--- config.mk ---
export PLATFORM = ihp-sg13g2
export DESIGN_NAME = pic_ctrl_fsm
export DESIGN_NICKNAME = d
export VERILOG_FILES = /design/src/rtl/pic_ctrl_fsm.sv
export SDC_FILE = /design/constraint.sdc
export NUM_CORES = 1
export LEC_CHECK = 0
export ABC_AREA = 1
export BUFFER_PORTS_ARGS = -buffer_cell sg13g2_buf_2
export CAP_MARGIN = 20
export CORE_MARGIN = 24
export CORE_UTILIZATION = 36
export DETAILED_ROUTE_END_ITERATION = 8
export PLACE_DENSITY = 0.65
export SLEW_MARGIN = 20
export SYNTH_ARGS = -nofsm -noshare
export SYNTH_HDL_FRONTEND = slang
export SYNTH_SLANG_ARGS = --single-unit
--- constraint.sdc ---
create_clock -name clk -period 2.1 [get_ports clk]
set_input_delay 0.21 -clock clk [delete_from_list [all_inputs] [get_ports clk]]
set_output_delay 0.21 -clock clk [all_outputs]
set_load 0.1 [all_outputs]
--- src/rtl/pic_ctrl_fsm.sv ---
// Instruction-cycle controller for the 8-bit core.
// Sequences fetch, decode, execute and writeback, and owns the PC.
module pic_ctrl_fsm #(
  parameter int              PC_W      = 8,
  parameter logic [PC_W-1:0] RESET_VEC = '0,
  parameter int              CNT_W     = 16
) (
  input  logic             clk,
  input  logic             rst_n,
  input  logic             stall_i,
  input  logic             pmem_ack,
  input  logic [3:0]       inst,
  input  logic             d,
  output logic [PC_W-1:0]  pc,
  output logic             pmem_req,
  output logic             ir_load,
  output logic             f_rd,
  output logic [3:0]       alu_op,
  output logic             w_we,
  output logic             f_we,
  output logic             busy,
  output logic [CNT_W-1:0] retired
);

  typedef enum logic [1:0] {
    FETCH  = 2'd0,
    DECODE = 2'd1,
    EXEC   = 2'd2,
    WB     = 2'd3
  } state_t;

  localparam logic [3:0] OP_ADD  = 4'd2;
  localparam logic [3:0] OP_AND  = 4'd4;
  localparam logic [3:0] OP_NOP  = 4'd8;
  localparam logic [3:0] OP_CLR  = 4'd9;
  localparam logic [3:0] OP_SWAP = 4'd11;

  state_t     state;
  logic [3:0] inst_q;
  logic       d_q;
  logic [3:0] inst_n;
  logic       reads_f;
  logic       commits;
  logic       fetch_go;

  // Fold unsupported decoder codes onto NOP.
  always_comb begin
    inst_n = OP_NOP;
    case (inst)
      OP_ADD,
      OP_AND,
      OP_CLR,
      OP_SWAP: inst_n = inst;
      default: inst_n = OP_NOP;
    endcase
  end

  // Operand read is needed for two-operand and in-place ops only.
  always_comb begin
    reads_f = 1'b0;
    case (inst_n)
      OP_ADD,
      OP_AND,
      OP_SWAP: reads_f = 1'b1;
      default: reads_f = 1'b0;
    endcase
  end

  assign commits  = (inst_q != OP_NOP);

  // Request is held in reset so no fetch starts before release.
  assign pmem_req = rst_n
                  & (state == FETCH)
                  & ~stall_i;
  assign fetch_go = pmem_req & pmem_ack;
  assign ir_load  = fetch_go;
  assign busy     = (state != FETCH)
                  | pmem_req;

  // Sequencer with registered per-phase strobes.
  always_ff @(posedge clk or negedge rst_n) begin
    if (!rst_n) begin
      state   <= FETCH;
      pc      <= RESET_VEC;
      retired <= '0;
      inst_q  <= OP_NOP;
      d_q     <= 1'b0;
      alu_op  <= 4'd0;
      f_rd    <= 1'b0;
      w_we    <= 1'b0;
      f_we    <= 1'b0;
    end else begin
      unique case (state)
        FETCH: begin
          if (fetch_go)
            state <= DECODE;
        end
        DECODE: begin
          inst_q <= inst_n;
          d_q    <= d;
          alu_op <= inst_n;
          f_rd   <= reads_f;
          state  <= EXEC;
        end
        EXEC: begin
          f_rd  <= 1'b0;
          w_we  <= commits & ~d_q;
          f_we  <= commits & d_q;
          state <= WB;
        end
        WB: begin
          w_we    <= 1'b0;
          f_we    <= 1'b0;
          alu_op  <= 4'd0;
          pc      <= pc + PC_W'(1);
          retired <= retired + CNT_W'(1);
          state   <= FETCH;
        end
        default: state <= FETCH;
      endcase
    end
  end

endmodule

== Yosys cells after proc, flatten, opt, wreduce, memory -nomap -nowiden ==
Cells that the tools add are included.

* Bitwise logic cells: 8
* Add/sub/neg operators: 2
* Equal/unequal tests: 12
* Reductions and logical operators: 7
* Multiplexer cells: 8

{| class="wikitable"
|+ Operators with widths
! cell !! number
|-
| adder 16 x 1 -> 16 bit, second input constant || 1
|-
| == test 4 bit, second input constant || 3
|-
| adder 8 x 1 -> 8 bit, second input constant || 1
|-
| == test 4 x 2 -> 1 bit, second input constant || 2
|-
| == test 4 x 3 -> 1 bit, second input constant || 2
|-
| one-hot mux 2 bit (4 select lines) || 1
|-
| one-hot mux 4 bit (2 select lines) || 1
|-
| nonzero test 2 bit || 4
|-
| one-hot mux 1 bit (2 select lines) || 3
|-
| bitwise AND 1 bit || 5
|-
| == test 2 bit, second input constant || 2
|-
| two-way mux 4 bit || 1
|-
| inequality test 4 bit, second input constant || 1
|-
| OR reduction 4 bit || 1
|-
| OR reduction 3 bit || 1
|-
| == test 2 x 1 -> 1 bit, second input constant || 1
|-
| zero test 2 bit || 1
|-
| two-way mux 2 bit || 1
|-
| inequality test 2 bit, second input constant || 1
|-
| inverter 1 bit || 2
|-
| two-way mux 1 bit || 1
|-
| bitwise OR 1 bit || 1
|}

* Input port bits: 9
* Word-level logic and storage cells: 46
* Register bits: 38
* Output and inout bits: 34

== Depth between registers and ports, before layout ==
* Word-level depth: 7
* Depth in mapped cells: 10
* Mapped depth without buffers: 9

== Least setup slack after synthesis ==
OpenSTA, ideal clock, no wires.

* Path kind: reg-to-output
* Start: register state[1]
* End: output ir_load
* Data required time: 1.890 ns
* Stages on the path, launching flop included: 5
* Buffers on the path: 1
* Slack: -0.321 ns
* Data arrival time: 2.211 ns
* Cells stage by stage: dfrbpq_1 -> buf_8 -> nor4_1 -> nand2_1 -> inv_1

* Longest elaborated chain between the ends: 4

{| class="wikitable"
|+ Ends and longest elaborated chain
! item !! RTL line !! RTL
|-
| from (decl) || 38 || <nowiki>state_t state;</nowiki>
|-
| from (signal assigned) || 83 || <nowiki>state <= FETCH;</nowiki>
|-
| from (signal assigned) || 96 || <nowiki>state <= DECODE;</nowiki>
|-
| from (signal assigned) || 103 || <nowiki>state <= EXEC;</nowiki>
|-
| zero test 2 bit || 73 || <nowiki>& (state == FETCH)</nowiki>
|-
| bitwise AND 1 bit || 73 ||
|-
| bitwise AND 1 bit || 74 || <nowiki>& ~stall_i;</nowiki>
|-
| named net pmem_req || 15 || <nowiki>output logic pmem_req,</nowiki>
|-
| bitwise AND 1 bit || 75 || <nowiki>assign fetch_go = pmem_req & pmem_ack;</nowiki>
|-
| to (decl) || 16 || <nowiki>output logic ir_load,</nowiki>
|}

The timed path passes the listed nets, and every way through them passes these cells.

== Worst setup path in the final report ==
* Start: register state[0]
* End: register retired[14]

* Longest elaborated chain between the ends: 1

{| class="wikitable"
|+ Ends and longest elaborated chain
! item !! RTL line !! RTL
|-
| == test 2 bit || 93 || <nowiki>unique case (state)</nowiki>
|-
| to (signal assigned) || 116 || <nowiki>retired <= retired + CNT_W'(1);</nowiki>
|-
| to (decl) || 22 || <nowiki>output logic [CNT_W-1:0] retired</nowiki>
|}

No other way between the ends.
A chain may end at the register's enable or synchronous reset.

==> results by group <==
Outcome
  – Status: completed

Route
  – Remaining DRCs: 0
  – Post-route ant nets: 0
  – Vias per cell: 5.12
  – WL per Instance: 22.6 um
  – Drt first-iter violations: 37
  – Via count: 1081
  – WL final: 4.76 mm
  – DR pass1 iterations: 4

Worst hold path
  – HP Start: d
  – Hold endpoint: d_q$_DFFE_PN0P_
  – Worst Hold Path Cells: 2
  – Hold Crit Class: primary input to register

Timing
  – RSZ-0062 raised after global routing: false
  – Worst slew pin tran: 0.221 ns
  – Setup TNS: 0 ns
  – Final period util: 73.4%
  – Final Hold Violating Endpoints: 0
  – Worst Clk Skew: 0.00383 ns
  – Final worst path period need: 1.54 ns
  – Final max-slew violation count: 0
  – Fmax achieved: 649 MHz
  – Setup-failing EPs final: 0
  – Rel. slew slack: 91.2%
  – Max-fanout violation count: 0

Yosys
  – Yosys top cell area share: 63.7%
  – Post-synthesis register bit count: 38
  – Mapped Area: 2920 um2
  – Synth cell count leaders: 38 x dfrbpq_1, 26 x inv_1, 12 x nand2_1
  – Synth Instances: 153
  – Largest cells by area after synthesis: dfrbpq_1 64%, xnor2_1 5.0%, inv_1 4.8%, xor2_1 3.5%, nand3_1 3.4%
  – Top-count cell post-synth: dfrbpq_1
  – Count of different cell masters after synthesis: 20
  – Syn Area/Cell: 19.1 um2
  – Cell type with the highest aggregate area in the netlist: dfrbpq_1
  – Synth Net Count: 162
  – Synth Flop Type: dfrbpq_1
  – Warnings from Yosys: 1
  – Register area share after synthesis: 63.7%

Clocking
  – TritonCTS Buffers: 9
  – Total clock sinks: 38
  – Post-CTS setup buffers: 0
  – Latest clock arrival within the worst-skew pair: 0.22 ns
  – Post-CTS Hold Buffers: 0
  – H-tree levels: 3
  – Clock-pin slew on the worst setup and hold paths: 0.04 ns
  – Clock Path Buffers: 2
  – CTS root buf: buf_4
  – TritonCTS clock tree: done
  – # resized after CTS: 0

Worst setup path
  – Crit path DAT: 1.65 ns
  – CP Max Fanout: 8
  – Crit start category: register
  – Worst setup EP type: register
  – Reg2Reg Depth: 9
  – Required @ worst endpoint: 2.21 ns
  – CP Class: register to register
  – Reg-to-reg slack, setup: 0.56 ns
  – Reg2Reg Launch Point: state[0]$_DFFE_PN0P_
  – Worst reg2reg path endpoint: retired[14]$_DFFE_PN0P_

Floorplan
  – Die area: 19100 um2
  – Core area: 7800 um2
  – Die Y: 138 um
  – Row cnt: 23
  – IO Pins: 43
  – Well Taps: 0
  – Die width: 138 um
  – Initial core utilization: 37.5%

Layout
  – Antenna Cells: 0
  – Fin nets: 220
  – Storage element area: 1860 um2
  – Fraction of layout cells with a size suffix above 1: 27.0%
  – Area delta synth->final: 18.9%
  – Area of the multi-input gates: 900 um2
  – Fillers: 470
  – Post-Layout Cell Count: 211

Placement
  – GP Congestion: 0.512
  – HPWL Detailed: 3.84 mm
  – Placed insts: 200
  – Number of buffers added on ports: 42

GRT
  – Total GRT Usage: 3.61%
  – Initial antenna violation count: 0
  – GRT overflow: 0
  – Vias in the first global route: 1136
  – First-pass GRT wire length: 7.39 mm
  – Largest net degree at the start of global routing: 9

Pwr
  – PD cells: 724 nW/um2
  – P_leak: 0.288 uW
  – VDD IR max: 4.06 mV

Run
  – Max_cap viols: 0
-- metal layers --
metal	wire length [um]	GRT usage (%)
Metal5	0	0
Metal4	21	0
Metal3	2130	5.86
Metal2	2610	8.91
-- flip-flops by register name (all words and copies together), names as in the netlist --
name,cells
pc,8
retired,16
w_we,1
d_q,1
inst_q,4
state,2
f_we,1
f_rd,1
alu_op,4
-- critical path, stage by stage (launching register included) --
cell and delay (ns):
dfrbpq_1 0.28, nand2_2 0.14, inv_2 0.04, nand4_1 0.21, nor3_2 0.20, nand4_1 0.22, nor3_2 0.18, nand2_1 0.09
nand2_1 0.04, nand2_1 0.04
-- report_power, final --
group	switching (uW)	internal, uW
clock network	152	159
logic	653	197
registers	102	1250
-- worst max path at each step --
stage / start / endpoint / slack [ns] / cells past startpoint
6_report: state[0]$_DFFE_PN0P_ / retired[14]$_DFFE_PN0P_ / 0.56 / 9
5_1_grt: state[0]$_DFFE_PN0P_ / retired[14]$_DFFE_PN0P_ / 0.40 / 8
4_1_cts: state[0]$_DFFE_PN0P_ / retired[14]$_DFFE_PN0P_ / 0.54 / 9
3_5_place_dp: state[0]$_DFFE_PN0P_ / retired[14]$_DFFE_PN0P_ / 0.55 / 9
3_3_place_gp: state[0]$_DFFE_PN0P_ / retired[14]$_DFFE_PN0P_ / 0.64 / 9
2_1_floorplan: state[1]$_DFFE_PN0P_ / ir_load / 0.37 / 4
-- stage by stage --
step | setup WS [ns] | area, um2 | util (%) | power [uW] | hold slack, ns
final | 0.559 | 3480 | 44.5 | 2520 | 0.176
after global routing | 0.397 | 3480 | 44.5 | 2630 | 0.162
after CTS | 0.543 | 3480 | 44.5 | 2550 | 0.166
after detailed placement | 0.546 | 3330 | 42.7 | 2230 | 0.270
after global placement | 0.641 | 3330 | 42.7 | 2230 | 0.269
after floorplan | 0.374 | 2930 | - | 2060 | 0.269
-- cell families (layout without fill, tap and decap cells) --
family | Yosys count | count (layout) | synth area share [%]
simple gates | 51 | 51 | 15.6
flops | 38 | 38 | 63.7
buf+inv | 28 | 86 | 5.90
compound gates | 18 | 18 | 5.71
xor+xnor | 17 | 17 | 8.44
mux | 1 | 1 | 0.621
-- cell usage in the layout (no fill, tap or decap) --
cell type | Yosys | routed
nor3_1 | 1 | 1
nand2_1 | 12 | 12
nor4_2 | 0 | 1
inv_1 | 26 | 28
buf_1 | 0 | 6
nand4_1 | 4 | 4
xor2_1 | 7 | 7
buf_4 | 0 | 9
nand2b_1 | 2 | 2
buf_2 | 0 | 42
a21o_1 | 1 | 1
a21oi_1 | 7 | 7
mux2_1 | 1 | 1
xnor2_1 | 10 | 10
dfrbpq_1 | 38 | 38
o21ai_1 | 10 | 10
nand2_2 | 1 | 1
nand3_1 | 11 | 11
nor2b_1 | 7 | 7
inv_2 | 1 | 1
nor3_2 | 3 | 3
nor2_1 | 9 | 9
-- layout make-up --
cell class / instances / share of cell area, %
flip-flops and latches: 38 / 53.5
multi-input cells: 87 / 25.9
repair buffers: 48 / 12.2
inverters: 27 / 4.28
clock buffers: 9 / 3.76
clock inverters: 2 / 0.313
Power figures use the tool's default switching activity.
